===== src/rtl/control_sequencer.sv =====
// ============================================================================
// control_sequencer
// ----------------------------------------------------------------------------
// Hardwired control unit for the DataPath. It sequences the fetch steps
// (T0-T2) and the R-format execute steps (T3-T6) and drives the DataPath
// control inputs (bus selects, load enables, ALU opcode, memory read) from
// the registered state and the current IR contents.
//
// Optional feature (macro SEQ_STEP_EN):
//   defined   : adds input i_step. The END state holds until a rising edge
//               on i_step, which gives one instruction per step.
//   undefined : no i_step port; END always lasts exactly one cycle.
//
// Parameters
//   NREG  number of general registers (width of o_s_R / o_e_R)
//   OPW   width of o_alu_op (must be >= 5)
//
// Ports
//   w_clock      in   1     system clock, rising-edge
//   w_clear      in   1     synchronous active-low reset
//   i_run        in   1     keep fetching/executing while high
//   i_mem_ready  in   1     memory data valid, sampled in T1
//   i_step       in   1     (SEQ_STEP_EN only) single-step request
//   i_IR         in   32    IR: [31:27] op, [26:23] Ra, [22:19] Rb, [18:15] Rc
//   o_s_PC/o_s_Zlow/o_s_Zhigh/o_s_MDR  out 1    bus source selects
//   o_s_R        out  NREG  one-hot register bus select
//   o_e_R        out  NREG  one-hot register write enable
//   o_e_MAR/o_e_Z/o_e_PC/o_e_MDR/o_e_IR/o_e_Y/o_e_HI/o_e_LO/o_e_alu
//                out  1     load enables
//   o_IncPC      out  1     ALU computes PC+1 (T0)
//   o_read       out  1     memory read strobe
//   o_alu_op     out  OPW   {0, op} in T4, zero otherwise
//   o_busy       out  1     high in every state except IDLE
//   o_done       out  1     pulse in the last execute state
//   o_illegal    out  1     pulse in T3 for ops 13..31
// ============================================================================
`default_nettype none

module control_sequencer #(
   parameter int NREG = 16,
   parameter int OPW  = 6
) (
   input  logic              w_clock,
   input  logic              w_clear,
   input  logic              i_run,
   input  logic              i_mem_ready,
`ifdef SEQ_STEP_EN
   input  logic              i_step,
`endif
   input  logic [31:0]       i_IR,
   output logic              o_s_PC,
   output logic              o_s_Zlow,
   output logic              o_s_Zhigh,
   output logic              o_s_MDR,
   output logic [NREG-1:0]   o_s_R,
   output logic [NREG-1:0]   o_e_R,
   output logic              o_e_MAR,
   output logic              o_e_Z,
   output logic              o_e_PC,
   output logic              o_e_MDR,
   output logic              o_e_IR,
   output logic              o_e_Y,
   output logic              o_e_HI,
   output logic              o_e_LO,
   output logic              o_e_alu,
   output logic              o_IncPC,
   output logic              o_read,
   output logic [OPW-1:0]    o_alu_op,
   output logic              o_busy,
   output logic              o_done,
   output logic              o_illegal
);

   // ------------------------------------------------------------------------
   // Opcode map
   // ------------------------------------------------------------------------
   localparam logic [4:0] OP_NOT       = 5'd4;
   localparam logic [4:0] OP_MUL       = 5'd5;
   localparam logic [4:0] OP_DIV       = 5'd6;
   localparam logic [4:0] OP_NEG       = 5'd12;
   localparam logic [4:0] OP_LAST_LEGAL = 5'd12;

   // ------------------------------------------------------------------------
   // State encoding. T1 is split in two so the PC load happens only on the
   // first T1 cycle while the outputs still come purely from the state.
   // ------------------------------------------------------------------------
   typedef enum logic [3:0] {
      ST_IDLE  = 4'd0,
      ST_T0    = 4'd1,
      ST_T1    = 4'd2,
      ST_T1W   = 4'd3,
      ST_T2    = 4'd4,
      ST_T3    = 4'd5,
      ST_T4    = 4'd6,
      ST_T5    = 4'd7,
      ST_T6    = 4'd8,
      ST_END   = 4'd9
   } state_t;

   state_t state_q;
   state_t state_d;

   // ------------------------------------------------------------------------
   // IR field decode
   // ------------------------------------------------------------------------
   logic [4:0] op_w;
   logic [3:0] ra_w;
   logic [3:0] rb_w;
   logic [3:0] rc_w;
   logic       op_legal_w;
   logic       op_unary_w;
   logic       op_muldiv_w;
   logic       unused_ir_bits;

   assign op_w        = i_IR[31:27];
   assign ra_w        = i_IR[26:23];
   assign rb_w        = i_IR[22:19];
   assign rc_w        = i_IR[18:15];
   assign op_legal_w  = (op_w <= OP_LAST_LEGAL);
   assign op_unary_w  = (op_w == OP_NOT) || (op_w == OP_NEG);
   assign op_muldiv_w = (op_w == OP_MUL) || (op_w == OP_DIV);

   // Low IR bits carry no information for R-format control.
   assign unused_ir_bits = ^i_IR[14:0];

   // ------------------------------------------------------------------------
   // END-state release condition
   // ------------------------------------------------------------------------
   logic end_release_w;

`ifdef SEQ_STEP_EN
   logic step_q;

   // Edge history of i_step; a level held high across several instructions
   // must not release more than one of them.
   always_ff @(posedge w_clock) begin
      if (!w_clear) begin
         step_q <= 1'b0;
      end else begin
         step_q <= i_step;
      end
   end

   assign end_release_w = i_step && !step_q;
`else
   assign end_release_w = 1'b1;
`endif

   // ------------------------------------------------------------------------
   // State register
   // ------------------------------------------------------------------------
   always_ff @(posedge w_clock) begin
      if (!w_clear) begin
         state_q <= ST_IDLE;
      end else begin
         state_q <= state_d;
      end
   end

   // ------------------------------------------------------------------------
   // Next-state logic
   // ------------------------------------------------------------------------
   always_comb begin
      state_d = state_q;
      unique case (state_q)
         ST_IDLE: begin
            if (i_run) begin
               state_d = ST_T0;
            end
         end
         ST_T0: begin
            state_d = ST_T1;
         end
         ST_T1, ST_T1W: begin
            state_d = i_mem_ready ? ST_T2 : ST_T1W;
         end
         ST_T2: begin
            state_d = ST_T3;
         end
         ST_T3: begin
            state_d = op_legal_w ? ST_T4 : ST_END;
         end
         ST_T4: begin
            state_d = ST_T5;
         end
         ST_T5: begin
            state_d = op_muldiv_w ? ST_T6 : ST_END;
         end
         ST_T6: begin
            state_d = ST_END;
         end
         ST_END: begin
            // i_run is only consulted here, so dropping it mid-instruction
            // lets the instruction complete.
            if (end_release_w) begin
               state_d = i_run ? ST_T0 : ST_IDLE;
            end
         end
         default: begin
            state_d = ST_IDLE;
         end
      endcase
   end

   // ------------------------------------------------------------------------
   // Output decode (Moore: state plus the IR held by the DataPath)
   // ------------------------------------------------------------------------
   logic       s_r_en;
   logic [3:0] s_r_idx;
   logic       e_r_en;
   logic [3:0] e_r_idx;

   always_comb begin
      o_s_PC    = 1'b0;
      o_s_Zlow  = 1'b0;
      o_s_Zhigh = 1'b0;
      o_s_MDR   = 1'b0;
      o_e_MAR   = 1'b0;
      o_e_Z     = 1'b0;
      o_e_PC    = 1'b0;
      o_e_MDR   = 1'b0;
      o_e_IR    = 1'b0;
      o_e_Y     = 1'b0;
      o_e_HI    = 1'b0;
      o_e_LO    = 1'b0;
      o_e_alu   = 1'b0;
      o_IncPC   = 1'b0;
      o_read    = 1'b0;
      o_alu_op  = '0;
      o_busy    = 1'b1;
      o_done    = 1'b0;
      o_illegal = 1'b0;
      s_r_en    = 1'b0;
      s_r_idx   = rb_w;
      e_r_en    = 1'b0;
      e_r_idx   = ra_w;

      unique case (state_q)
         ST_IDLE: begin
            o_busy = 1'b0;
         end
         ST_T0: begin
            o_s_PC  = 1'b1;
            o_e_MAR = 1'b1;
            o_IncPC = 1'b1;
            o_e_Z   = 1'b1;
         end
         ST_T1: begin
            o_s_Zlow = 1'b1;
            o_e_PC   = 1'b1;
            o_read   = 1'b1;
            o_e_MDR  = 1'b1;
         end
         ST_T1W: begin
            // Waiting on memory: keep the read and MDR capture going, but
            // the PC has already taken its incremented value.
            o_s_Zlow = 1'b1;
            o_read   = 1'b1;
            o_e_MDR  = 1'b1;
         end
         ST_T2: begin
            o_s_MDR = 1'b1;
            o_e_IR  = 1'b1;
         end
         ST_T3: begin
            // Rb stays on the bus either way; only Y's load is gated, so an
            // illegal op changes no DataPath register.
            s_r_en  = 1'b1;
            s_r_idx = rb_w;
            if (op_legal_w) begin
               o_e_Y = 1'b1;
            end else begin
               o_illegal = 1'b1;
            end
         end
         ST_T4: begin
            o_e_alu  = 1'b1;
            o_e_Z    = 1'b1;
            o_alu_op = OPW'(op_w);
            s_r_en   = 1'b1;
            s_r_idx  = op_unary_w ? rb_w : rc_w;
         end
         ST_T5: begin
            o_s_Zlow = 1'b1;
            if (op_muldiv_w) begin
               o_e_LO = 1'b1;
            end else begin
               e_r_en  = 1'b1;
               e_r_idx = ra_w;
               o_done  = 1'b1;
            end
         end
         ST_T6: begin
            o_s_Zhigh = 1'b1;
            o_e_HI    = 1'b1;
            o_done    = 1'b1;
         end
         ST_END: begin
            // All-zero cycle; o_busy remains high.
         end
         default: begin
            o_busy = 1'b0;
         end
      endcase
   end

   // ------------------------------------------------------------------------
   // One-hot register select / enable. Indices with no matching register
   // simply produce no bit.
   // ------------------------------------------------------------------------
   genvar gi;
   generate
      for (gi = 0; gi < NREG; gi++) begin : g_reg_dec
         assign o_s_R[gi] = s_r_en && (int'(s_r_idx) == gi);
         assign o_e_R[gi] = e_r_en && (int'(e_r_idx) == gi);
      end
   endgenerate

endmodule

`default_nettype wire


===== config.mk =====
export PLATFORM = ihp-sg13g2
export DESIGN_NAME = control_sequencer
export DESIGN_NICKNAME = d
export VERILOG_FILES = /design/src/rtl/control_sequencer.sv
export SDC_FILE = /design/constraint.sdc
export NUM_CORES = 1
export LEC_CHECK = 0
export ABC_AREA = 0
export BUFFER_PORTS_ARGS = -buffer_cell sg13g2_buf_2
export CELL_PAD_IN_SITES_DETAIL_PLACEMENT = 1
export CELL_PAD_IN_SITES_GLOBAL_PLACEMENT = 1
export CORE_MARGIN = 20
export CORE_UTILIZATION = 27
export DETAILED_ROUTE_END_ITERATION = 8
export PLACE_DENSITY = 0.86
export SETUP_SLACK_MARGIN = 0.15
export SYNTH_ARGS = -nofsm -noshare
export SYNTH_HDL_FRONTEND = slang
export SYNTH_SLANG_ARGS = --single-unit

===== constraint.sdc =====
create_clock -name w_clock -period 3.4 [get_ports w_clock]
set_clock_uncertainty 0.05 [all_clocks]
set_input_delay 0.17 -clock w_clock [delete_from_list [all_inputs] [get_ports w_clock]]
set_output_delay 0.17 -clock w_clock [all_outputs]
set_load 0.02 [all_outputs]

Word-level counts from Yosys, hierarchy flattened
Cells that the tools add are included.
{"block": "totals", "out_inout_bits": 56, "ff_bits": 4}
{"block": "classes", "n_reduce_logical": 42, "n_lt_le_gt_ge": 1, "eq_ne": 44, "muxes": 28}
{"cell": "$eq 4x4->1 const B", "n": 18}
{"cell": "$eq 4x3->1 const B", "n": 12}
{"cell": "$pmux 4 s9", "n": 1}
{"cell": "$logic_and 1x1->1", "n": 32}
{"cell": "$eq 4x2->1 const B", "n": 6}
{"cell": "$mux 1", "n": 20}
{"cell": "$mux 4", "n": 4}
{"cell": "$eq 5x3->1 const B", "n": 3}
{"cell": "$eq 4x1->1 const B", "n": 3}
{"cell": "$logic_not 4->1", "n": 3}
{"cell": "$reduce_or 9->1", "n": 1}
{"cell": "$reduce_or 2->1", "n": 3}
{"cell": "$eq 5x4->1 const B", "n": 1}
{"cell": "$le 5x4->1 const B", "n": 1}
{"cell": "$mux 5", "n": 1}
{"cell": "$mux 3", "n": 1}
{"cell": "$reduce_or 3->1", "n": 1}
{"cell": "$logic_or 1x1->1", "n": 2}
{"cell": "$ne 2x2->1 const B", "n": 1}
{"cell": "$pmux 1 s2", "n": 1}

Depth between registers and ports, before layout
Gate-level depths: netlist (run 1).
{"block": "depth", "depth_word": 6, "ltp_mapped": 7, "mapped_depth_nobuf": 5}

Worst setup path after synthesis (run 1)
OpenSTA, ideal clock, no wires.
{"block": "synth_path", "kind": "reg-to-output", "from": "reg state_q[3]", "to": "out o_e_R[4]", "required_time_ps": 3180, "setup_slack_ps": 2059, "stages_incl_launch_ff": 7, "arrival_ps": 1121, "path_buffers": 1, "path_cell_list": "dfrbpq_1 -> buf_16 -> nand2b_2 -> or2_2 -> nor2_1 -> nand3b_1 -> nor3_1"}
{"block": "synth_between", "elab_chain_cells": 3}
{"element": "start: declaration", "line_no": "100", "text": "state_t state_q;"}
{"element": "start signal: assignment", "line_no": "156", "text": "state_q <= state_d;"}
{"element": "$eq 4x3->1", "line_no": "238", "text": "unique case (state_q)"}
{"element": "$mux 1", "line_no": "238"}
{"element": "$logic_and 1x1->1", "line_no": "315", "text": "assign o_e_R[gi] = e_r_en && (int'(e_r_idx) == gi);"}
{"element": "end: declaration", "line_no": "56", "text": "output logic [NREG-1:0] o_e_R,"}
No other way between the ends.

Worst setup path in the final report (run 1)
{"block": "layout_path", "from": "reg state_q[0]", "to": "out o_s_R[0]"}
{"block": "layout_between", "elab_chain_cells": 4, "elab_cells_between_ends": 7}
{"element": "$eq 4x3->1", "line_no": "238"}
{"element": "$mux 4 / $reduce_or 2->1 (equally long branches)"}
{"element": "$logic_not 4->1 / $mux 1 (equally long branches)", "line_no": "314, 238"}
{"element": "$logic_and 1x1->1 (*)", "line_no": "314", "text": "assign o_s_R[gi] = s_r_en && (int'(s_r_idx) == gi);"}
{"element": "end: declaration", "line_no": "55", "text": "output logic [NREG-1:0] o_s_R,"}
Every way passes the cells marked *; elsewhere a longest branch is shown, timed or not.

==> results of run 1 <==
## synthesized netlist by cell type
cell type and number:
sg13g2_or2_2 1, sg13g2_buf_8 2, sg13g2_a22oi_1 3, sg13g2_and2_1 26
sg13g2_a21oi_1 8, sg13g2_nand2b_2 1, sg13g2_a221oi_1 2, sg13g2_tielo 1
sg13g2_nor4_2 1, sg13g2_xnor2_1 1, sg13g2_nor4_1 4, sg13g2_nor2_2 1
sg13g2_nand3b_1 3, sg13g2_nand4_1 2, sg13g2_nor3_1 7, sg13g2_nand2b_1 4
sg13g2_buf_16 1, sg13g2_tiehi 1, sg13g2_inv_1 6, sg13g2_mux2_1 3
sg13g2_o21ai_1 6, sg13g2_nor2_1 17, sg13g2_and4_2 1, sg13g2_a21o_1 2
sg13g2_dfrbpq_1 4, sg13g2_nand2_1 4, sg13g2_buf_1 8, sg13g2_nand3_1 3
sg13g2_nor2b_1 12, sg13g2_or2_1 4
## final timing paths
| kind | start | to | slack [ps] | cells after the start |
|---|---|---|---|---|
| worst max-delay path | state_q[0]$_SDFFE_PN0P_ | o_s_R[0] | 1710 | 7 |
| worst min-delay path | w_clear | state_q[2]$_SDFFE_PN0P_ | 140 | 3 |
| worst max register to register | state_q[0]$_SDFFE_PN0P_ | state_q[0]$_SDFFE_PN0P_ | 2260 | 5 |
| worst min register to register | state_q[2]$_SDFFE_PN0P_ | state_q[2]$_SDFFE_PN0P_ | 390 | 3 |
## routing by layer
| layer | vias to the layer above | GRT usage [%] |
|---|---|---|
| Metal1 | 609 | - |
| Metal2 | 483 | 13.4 |
| Metal3 | 6 | 8.96 |
| Metal4 | 0 | 0 |
| Metal5 | - | 0 |
## where the power goes
part / internal, W / total, W / switching (W)
clock: 0.0000320 / 0.0000441 / 0.0000120
sequential: 0.0000696 / 0.0000731 / 0.00000350
combinational: 0.0000319 / 0.0000782 / 0.0000462
total: 0.000133 / 0.000195 / 0.0000618
## stage by stage
step           hold WS (ps)  setup WS (ps)  instances  total power [W]  cell area, um^2
6_report                139           1710        214         0.000195             2150
5_1_grt                 153           1550        214         0.000207             2150
4_1_cts                 143           1690        214         0.000197             2150
3_5_place_dp            304           1880        211         0.000153             2100
3_3_place_gp            303           1910        211         0.000151             2100
2_1_floorplan           222           2060        142         0.000123             1540
## cells in the final DEF (no fill, tap or decap), drive strengths merged, types with 2 or more instances in the layout
| cell | n |
|---|---|
| nand3b | 3 |
| nor2b | 12 |
| nand2 | 4 |
| nand3 | 3 |
| nor2 | 18 |
| nand2b | 5 |
| tiehi | 4 |
| nor4 | 5 |
| and2 | 26 |
| o21ai | 6 |
| or2 | 5 |
| a21oi | 8 |
| nor3 | 7 |
| a21o | 2 |
| a221oi | 2 |
| buf | 83 |
| nand4 | 2 |
| a22oi | 3 |
| inv | 6 |
| dfrbpq | 4 |
| mux2 | 3 |
## cells by family (layout without fill, tap and decap cells)
family          after synthesis  count (layout)  synth area share [%]
other cells                   2               5                 0.958
simple gates                 91              91                  55.3
xor+xnor                      1               1                 0.958
flops                         4               4                  12.9
compound gates               21              21                  14.1
mux                           3               3                  3.59
buf+inv                      17              89                  12.1
## critical path, delay by kind of cell (launching register included)
| family | cells | cell delay, ps |
|---|---|---|
| buf+inv | 2 | 300 |
| flops | 1 | 240 |
| mux | 1 | 210 |
| simple gates | 4 | 570 |
## area by class of cell
cell class | instances | share of cell area (%)
clock buffers | 3 | 2.03
inverters | 6 | 1.52
multi-input cells | 116 | 52.2
flip-flops and latches | 4 | 9.13
tie cells | 5 | 1.69
repair buffers | 80 | 33.4
==> out/summary.txt, run 1 <==
outcome - finished, final reports clean
vias in the first global route - 1,188
clock buffer count from CTS - 3
remaining antenna violation count - 0
Horiz. Die Dim - 115 um
residual overflow from global routing - 0
wire length of the first global-routing pass - 7880 um
max-fanout violation count - 0
Final setup viols - 0
number of nets in the layout - 252
height of the die - 115 um
time the final worst path needs with I/O delays and setup - 1690 ps
clock tree from TritonCTS - built
largest stage delay on the critical path - 240 ps
overall routing resource usage - 5.47%
unrepaired setup endpoints after global routing - false
Diodes inserted - 0
register cell area after layout - 196 um^2
synthesized instance count - 139
max-cap viol count - 0
top cell type by total area after synthesis - sg13g2_and2_1
RD Place Congestion - 0.593
post-route core utilization - 40.2%
number of sinks on the clock net - 4
final routed wirelength across all metal layers - 5320 um
final count of hold timing violations - 0
setup fix buffers added after clock tree synthesis - 0
Floorplan Core Area - 0.00534 mm^2
source-to-sink clock delay at the later pin of the worst-skew pair - 150 ps
Synth top area share - 15.6%
Worst-path clk slew - 30 ps
n_taps - 0
sequence of cells on the critical path - nand2b_1, nor2_2, buf_1, nand2_1, mux2_1, and2_1, buf_2
area of the multi-input gates - 0.00112 mm^2
Synth Register Bits - 4
first-pass iteration count of the detailed router - 4
P per Cell Area - 91.0 mW/mm^2
netlist area before placement - 0.00152 mm^2
endpoint required time on the critical path - 3180 ps
number of antenna violations at the first check in global routing - 0
Via Count - 1,098
Remaining DRCs - 0
proportion of synthesized chip area in sequential cells - 12.9%
clock buffer depth - 2
cell type of the slowest stage on the worst timing path - sg13g2_dfrbpq_1
Row Count - 19
Post-CTS Hold Buffers - 0
area grow syn2layout - 41.7%
mean area per synthesized cell - 10.9 um^2
setup TNS - 0 ps
total number of yosys warnings - 1
IO Count - 92
cts repair resizes - 0
Slew headroom - 87.3%
flip-flop count of the largest register after layout - 4
sort of element at the end of the critical path - primary output
transition time at the pin with the least slew margin - 318 ps
routed length on Metal4 - 21 um
starting utilization of the core area - 28.4%
startpoint class of the critical path - register
max-slew violations - 0
leakage power - 186 nW
clock root buffer - sg13g2_buf_4
placed wire-length estimate after detailed placement - 4750 um
largest register by flop count - state_q
Data arrival, critical path - 1470 ps
number of filler cells placed in the layout - 459
biggest registers after layout - state_q x4
final clock period utilization by the worst path - 49.8%
Netlist cell types - 30
detailed-routed wire length on Metal3 - 2480 um
Starting DRT DRC Count - 52
number of levels the H-tree was split into - 1
pin count of the biggest net entering global routing - 9
biggest area contributors in the synthesized netlist - sg13g2_and2_1 16%, sg13g2_dfrbpq_1 13%, sg13g2_nor2_1 8.1%, sg13g2_nor2b_1 7.2%, sg13g2_a21oi_1 4.8%
class of the worst hold path - input port to register
critical path type - register to primary output
share of post-route cells with drive strength above 1 - 38.8%
mean number of vias per cell - 5.13
maximum net fanout on the critical path - 8
Metal2 layer wirelength in the final routing - 2820 um
count of buffers inserted at the top-level ports - 75
Worst VDD drop - 0.000517 V
die area - 0.0132 mm^2
top sig layer - Metal4
Highest Clock Rate - 590 MHz
average wire per cell in the routed design - 24.9 um
(Power assumes the default switching activity.)
==> run 2: changes to the inputs <==
Settings changed: CORE_UTILIZATION 27 to 23, PLACE_DENSITY 0.86 to 0.77.
Clock period 3.4 ns to 1.35 ns, I/O delays scaled along.
==> run 2 against run 1 <==
Net effect: the run now ends with negative setup slack unresolved; critical path type unchanged; critical endpoint unchanged; critical path depth unchanged; sequential share of layout area is 1.6 points lower; worst setup slack got worse by 1700 ps; sequential power increased to 2.5 times the previous value.
==> out/summary.txt, run 2 (synthesis gave the netlist of run 1 again) <==
final count of hold timing violations - 0 (unchanged)
final routed wirelength across all metal layers - 6270 um (+18%)
number of sinks on the clock net - 4 (unchanged)
flip-flop count of the largest register after layout - 4 (unchanged)
sort of element at the end of the critical path - primary output
residual overflow from global routing - 0 (unchanged)
Metal2 layer wirelength in the final routing - 3380 um (+20%)
maximum net fanout on the critical path - 6 (-2)
final clock period utilization by the worst path - 101%
register cell area after layout - 201 um^2 (+2.8%)
worst hold slack - 45.7 ps (-93.3 ps)
IO Count - 92 (unchanged)
clock root buffer - sg13g2_buf_4
clock tree from TritonCTS - built
placed wire-length estimate after detailed placement - 4990 um (+4.9%)
number of antenna violations at the first check in global routing - 0 (unchanged)
power share of the clock group - 21.0% (-1.6 points)
number of levels the H-tree was split into - 1 (unchanged)
number of nets in the layout - 271 (+7.5%)
worst hold path depth - 3 (unchanged)
hold path startpoint - w_clear
starting utilization of the core area - 24.9% (-3.5 points)
first-pass iteration count of the detailed router - 4 (unchanged)
area of the multi-input gates - 0.00122 mm^2 (+8.9%)
clock buffer count from CTS - 3 (unchanged)
proportion of power drawn by flip-flops and latches - 35.7% (-1.7 points)
Final setup viols - 4 (+4)
n_taps - 0 (unchanged)
die area - 0.0147 mm^2 (+11%)
count of buffers inserted at the top-level ports - 75 (unchanged)
class of the worst hold path - input port to register
pin count of the biggest net entering global routing - 9 (unchanged)
Slew headroom - 91.7% (+4.4 points)
source-to-sink clock delay at the later pin of the worst-skew pair - 150 ps (about the same)
unrepaired setup endpoints after global routing - true
endpoint of the most critical register-to-register path - state_q[1]$_SDFFE_PN0P_
max-slew violations - 0 (unchanged)
worst-case hold path end point - state_q[2]$_SDFFE_PN0P_
routed length on Metal4 - 45 um (+110%)
proportion of power drawn by combinational gates - 43.3% (+3.3 points)
overall power - 0.000516 W (+160%)
transition time at the pin with the least slew margin - 207 ps (-111 ps)
vias in the first global route - 1,289 (+8.5%)
slack of the worst reg-to-reg path - 280 ps (-1980 ps)
Post-CTS Hold Buffers - 0 (unchanged)
share of post-route cells with drive strength above 1 - 49.4% (+11 points)
RD Place Congestion - 0.606 (+2.1%)
wire length of the first global-routing pass - 8800 um (+12%)
pre-CTS worst setup slack - 101 ps (-1780 ps)
mean number of vias per cell - 5.12 (-0.21%)
Remaining DRCs - 0 (unchanged)
violated checks - negative setup slack
Starting DRT DRC Count - 63 (+21%)
number of filler cells placed in the layout - 478 (+4.1%)
clock buffer depth - 2 (unchanged)
final worst slack - -19.8 ps (-1730 ps)
net switching power figure - 0.000166 W (+170%)
Worst-path clk slew - 30 ps (about the same)
average wire per cell in the routed design - 26.9 um (+8.2%)
post-route core utilization - 43.7% (+3.5 points)
overall routing resource usage - 5.41% (-0.055 points)
Via Count - 1,193 (+8.7%)
startpoint class of the critical path - register
Horiz. Die Dim - 121 um (+5.4%)
max-cap viol count - 0 (unchanged)
max-fanout violation count - 0 (unchanged)
area grow syn2layout - 75.7%
setup TNS - -71.4 ps (-71.4 ps)
critical path type - register to primary output
leading cell type in the layout, fill and taps excluded - sg13g2_buf_2
largest register by flop count - state_q
Data arrival, critical path - 1250 ps (-220 ps)
worst reg2reg path startpoint - state_q[3]$_SDFFE_PN0P_
most frequent cells in the layout - 64 x sg13g2_buf_2, 25 x sg13g2_and2_1, 17 x sg13g2_buf_8, 16 x sg13g2_buf_1
internal power contribution - 0.000350 W (+160%)
leakage power - 213 nW (+14%)
outcome - finished, violations left
biggest registers after layout - state_q x4
endpoint required time on the critical path - 1230 ps (-1950 ps)
Diodes inserted - 0 (unchanged)
time the final worst path needs with I/O delays and setup - 1370 ps
remaining antenna violation count - 0 (unchanged)
Row Count - 20 (+1)
P per Cell Area - 194 mW/mm^2 (+110%)
Worst VDD drop - 0.00174 V (+240%)
Sw Ratio - 32.1% (+0.52 points)
worst reg-to-reg path cell count - 7 (+2)
height of the die - 121 um (+5.4%)
Floorplan Core Area - 0.00610 mm^2 (+14%)
Highest Clock Rate - 730 MHz
detailed-routed wire length on Metal3 - 2840 um (+14%)
[run 2: changes by cell type in the layout (fill, tap and decap cells not counted), sizes merged]
cell,delta
buf,+19
[run 2: how the worst max path moves through the flow]
stage / slack (ps) / to / cells past startpoint / startpoint
floorplan: 110 / state_q[1]$_SDFFE_PN0P_ / 5 / state_q[0]$_SDFFE_PN0P_
global placement: 140 / o_s_R[12] / 7 / i_IR[27]
detailed placement: 100 / o_s_R[2] / 7 / state_q[0]$_SDFFE_PN0P_
CTS: 4 / o_s_R[12] / 6 / state_q[0]$_SDFFE_PN0P_
global route: -110 / o_s_R[0] / 7 / state_q[3]$_SDFFE_PN0P_
finish: -20 / o_s_R[0] / 7 / state_q[3]$_SDFFE_PN0P_
[run 2: area by class of cell]
| class | instances | area share [%] |
|---|---|---|
| tie | 5 | 1.36 |
| inverter | 6 | 1.23 |
| clock buffer | 3 | 1.64 |
| multi-input combinational | 116 | 45.9 |
| sequential | 4 | 7.57 |
| timing repair buffer | 99 | 42.3 |
[run 2: repair_timing]
| action | in CTS | in global routing |
|---|---|---|
| gates resized for setup | 13 | 32 |
| hold endpoints to repair | 0 | 0 |
| setup buffers | 10 | 4 |
| pin swaps | 18 | 17 |
| setup endpoints to repair | 32 | 43 |
[run 2: worst max-delay path, cell delays in order (launching register included)]
cell and delay [ps]:
sg13g2_dfrbpq_2 190, sg13g2_nand2b_2 140, sg13g2_nor2_2 130, sg13g2_nand3b_1 160, sg13g2_a221oi_1 170, sg13g2_buf_2 130
sg13g2_and2_1 110, sg13g2_buf_8 80
[run 2: power by group through the flow]
stage | clock (W) | sequential, W | combinational [W]
floorplan | 0 | 0.000183 | 0.000128
global placement | 0 | 0.000181 | 0.000207
detailed placement | 0 | 0.000182 | 0.000211
CTS | 0.000110 | 0.000181 | 0.000215
global route | 0.000116 | 0.000185 | 0.000249
finish | 0.000109 | 0.000184 | 0.000223
[run 2: metrics by stage]
step,cells,instance area (um^2)
detailed placement,216,2150
floorplan,142,1540
CTS,229,2380
finish,233,2660
global placement,216,2150
global route,233,2660
[run 2: layer usage]
metal / vias up / track usage [%] / part of all wire, %
Metal5: - / 0 / 0
Metal4: 0 / 0 / 0.72
Metal3: 14 / 8.90 / 45
Metal2: 533 / 13.3 / 54
Metal1: 646 / - / -
==> run 3: changes to the inputs <==
Settings changed: RECOVER_POWER set to 50.
Clock period 1.35 ns to 1.15 ns, I/O delays scaled along.
==> run 3 against run 2 <==
Net effect: the flow still finishes with violations (negative setup slack); power up 40%; sequential power up 18%; critical path depth up 1; register-to-register slack worse by 360 ps; clock-buffer cell count up 1; non-clock buffer count up 26; sequential share of layout area down 1.4 points; worst setup slack worse by 350 ps; wire length up 23%; critical endpoint is now o_s_R[8]; largest cell class is now buffers.
==> out/summary.txt, run 3 (synthesis gave the netlist of run 1 again) <==
cell type of the slowest stage on the worst timing path - sg13g2_dfrbpq_2
hold path startpoint - w_clear
cell family contributing the most delay on the critical path - simple AND/OR/NAND/NOR gates
Critical path buffers and inverters - 3 (+1)
worst reg-to-reg path cell count - 9 (+2)
register cell area after layout - 203 um^2 (+0.90%)
clock tree from TritonCTS - built
violated checks - negative setup slack
most frequent cells in the layout - 54 x sg13g2_buf_2, 39 x sg13g2_buf_8, 31 x sg13g2_buf_1, 19 x sg13g2_and2_2, 12 x sg13g2_nor2_2
max-fanout violation count - 0 (unchanged)
source-to-sink clock delay at the later pin of the worst-skew pair - 160 ps (about the same)
clock root buffer - sg13g2_buf_4
first-pass iteration count of the detailed router - 4 (unchanged)
number of filler cells placed in the layout - 454 (-5.0%)
final routed wirelength across all metal layers - 7700 um (+23%)
class of the worst hold path - input port to register
height of the die - 121 um (unchanged)
final count of hold timing violations - 0 (unchanged)
worst hold slack - 35.0 ps (-10.7 ps)
mean number of vias per cell - 5.48 (+7.0%)
endpoint of the most critical register-to-register path - state_q[1]$_SDFFE_PN0P_
setup TNS - -9660 ps (-9590 ps)
endpoint required time on the critical path - 1040 ps (-190 ps)
P per Cell Area - 220 mW/mm^2 (+13%)
Horiz. Die Dim - 121 um (unchanged)
Final setup viols - 43 (+39)
worst hold path depth - 3 (unchanged)
number of antenna violations at the first check in global routing - 0 (unchanged)
Worst-path clk slew - 30 ps (about the same)
flip-flop count of the largest register after layout - 4 (unchanged)
time the final worst path needs with I/O delays and setup - 1520 ps
Highest Clock Rate - 659 MHz
clock buffer depth - 2 (unchanged)
share of post-route cells with drive strength above 1 - 60.4% (+11 points)
residual overflow from global routing - 0 (unchanged)
max-cap viol count - 0 (unchanged)
post-route core utilization - 53.8% (+10 points)
unrepaired setup endpoints after global routing - true
worst-case hold path end point - state_q[2]$_SDFFE_PN0P_
final clock period utilization by the worst path - 132%
clock buffer count from CTS - 3 (unchanged)
placed wire-length estimate after detailed placement - 5430 um (+8.9%)
RD Place Congestion - 0.616 (+1.6%)
Worst VDD drop - 0.00221 V (+27%)
Via Count - 1,424 (+19%)
startpoint class of the critical path - register
max-slew violations - 0 (unchanged)
slack of the worst reg-to-reg path - -80 ps (-360 ps)
area of the multi-input gates - 0.00130 mm^2 (+6.1%)
critical path type - register to primary output
IO Count - 92 (unchanged)
leading cell type in the layout, fill and taps excluded - sg13g2_buf_2
area grow syn2layout - 116%
count of buffers inserted at the top-level ports - 75 (unchanged)
Diodes inserted - 0 (unchanged)
vias in the first global route - 1,461 (+13%)
leakage power - 189 nW (-11%)
overall power - 0.000720 W (+40%)
number of levels the H-tree was split into - 1 (unchanged)
outcome - finished, violations left
overall routing resource usage - 6.67% (+1.3 points)
Slew headroom - 87.7% (-4.0 points)
maximum net fanout on the critical path - 5 (-1)
transition time at the pin with the least slew margin - 308 ps (+100 ps)
Post-CTS Hold Buffers - 0 (unchanged)
final worst slack - -367 ps (-347 ps)
starting utilization of the core area - 24.9% (unchanged)
number of nets in the layout - 297 (+9.6%)
pin count of the biggest net entering global routing - 8 (-1)
die area - 0.0147 mm^2 (unchanged)
average wire per cell in the routed design - 29.6 um (+10%)
Data arrival, critical path - 1410 ps (+160 ps)
remaining antenna violation count - 0 (unchanged)
wire length of the first global-routing pass - 10,500 um (+20%)
Remaining DRCs - 0 (unchanged)
Starting DRT DRC Count - 88 (+40%)
Row Count - 20 (unchanged)
worst reg2reg path startpoint - state_q[0]$_SDFFE_PN0P_
largest register by flop count - state_q
largest stage delay on the critical path - 190 ps (about the same)
biggest registers after layout - state_q x4
n_taps - 0 (unchanged)
sequence of cells on the critical path - nand2b_2, nor2_2, buf_1, nand3b_1, a221oi_1, buf_2, and2_2, buf_8
sort of element at the end of the critical path - primary output
Floorplan Core Area - 0.00610 mm^2 (unchanged)
number of sinks on the clock net - 4 (unchanged)
run 3: changes by cell type in the layout (fill, tap and decap cells not counted), sizes merged:
cell,delta
buf,+27
run 3: worst register-to-register path, delay by kind of cell, from the launching register on:
| kind | cells | stage delay, ps |
|---|---|---|
| buffers and inverters | 4 | 380 |
| AND/OR/NAND/NOR | 5 | 500 |
| flip-flops | 1 | 190 |
run 3: how the worst max path moves through the flow:
stage,startpoint,endpoint,slack (ps),cells after the start
floorplan,state_q[3]$_SDFFE_PN0P_,o_e_R[4],-30,6
global placement,state_q[3]$_SDFFE_PN0P_,o_e_R[10],-60,7
detailed placement,state_q[3]$_SDFFE_PN0P_,o_e_R[10],-160,7
CTS,state_q[3]$_SDFFE_PN0P_,o_s_R[12],-200,8
global route,state_q[0]$_SDFFE_PN0P_,o_s_R[8],-450,8
finish,state_q[0]$_SDFFE_PN0P_,o_s_R[8],-370,8
run 3: what timing repair did:
action,4_1_cts,5_1_grt
gates resized for setup,43,33
setup buffers,7,8
pin swaps,19,17
setup endpoints to repair,51,58
run 3: metrics by stage:
step / instance area (um^2) / cells / setup WS (ps)
floorplan: 1650 / 142 / -26.2
global placement: 2440 / 241 / -61.5
detailed placement: 2440 / 241 / -155
CTS: 2940 / 252 / -197
global route: 3280 / 260 / -447
finish: 3280 / 260 / -367
run 3: routing by layer:
layer / vias up / part of all wire (%) / global-route usage, % / wire [um]
Metal1: 702 / - / - / -
Metal2: 694 / 54 / 17.2 / 4180
Metal5: - / 0 / 0 / 0
Metal3: 28 / 44 / 10.2 / 3360
Metal4: 0 / 2.1 / 0.197 / 160
run 3: final cells by class:
| class | count | share of cell area (%) |
|---|---|---|
| Clock buffer | 4 | 1.55 |
| Inverter | 6 | 1.05 |
| Sequential cell | 4 | 6.20 |
| Timing Repair Buffer | 125 | 50.6 |
| Multi-Input combinational cell | 116 | 39.5 |
| Tie cell | 5 | 1.11 |
run 3: report_power, final:
group / switching (W) / internal (W)
combinational: 0.000178 / 0.000175
sequential: 0.00000859 / 0.000209
clock: 0.0000448 / 0.000105
total: 0.000232 / 0.000489
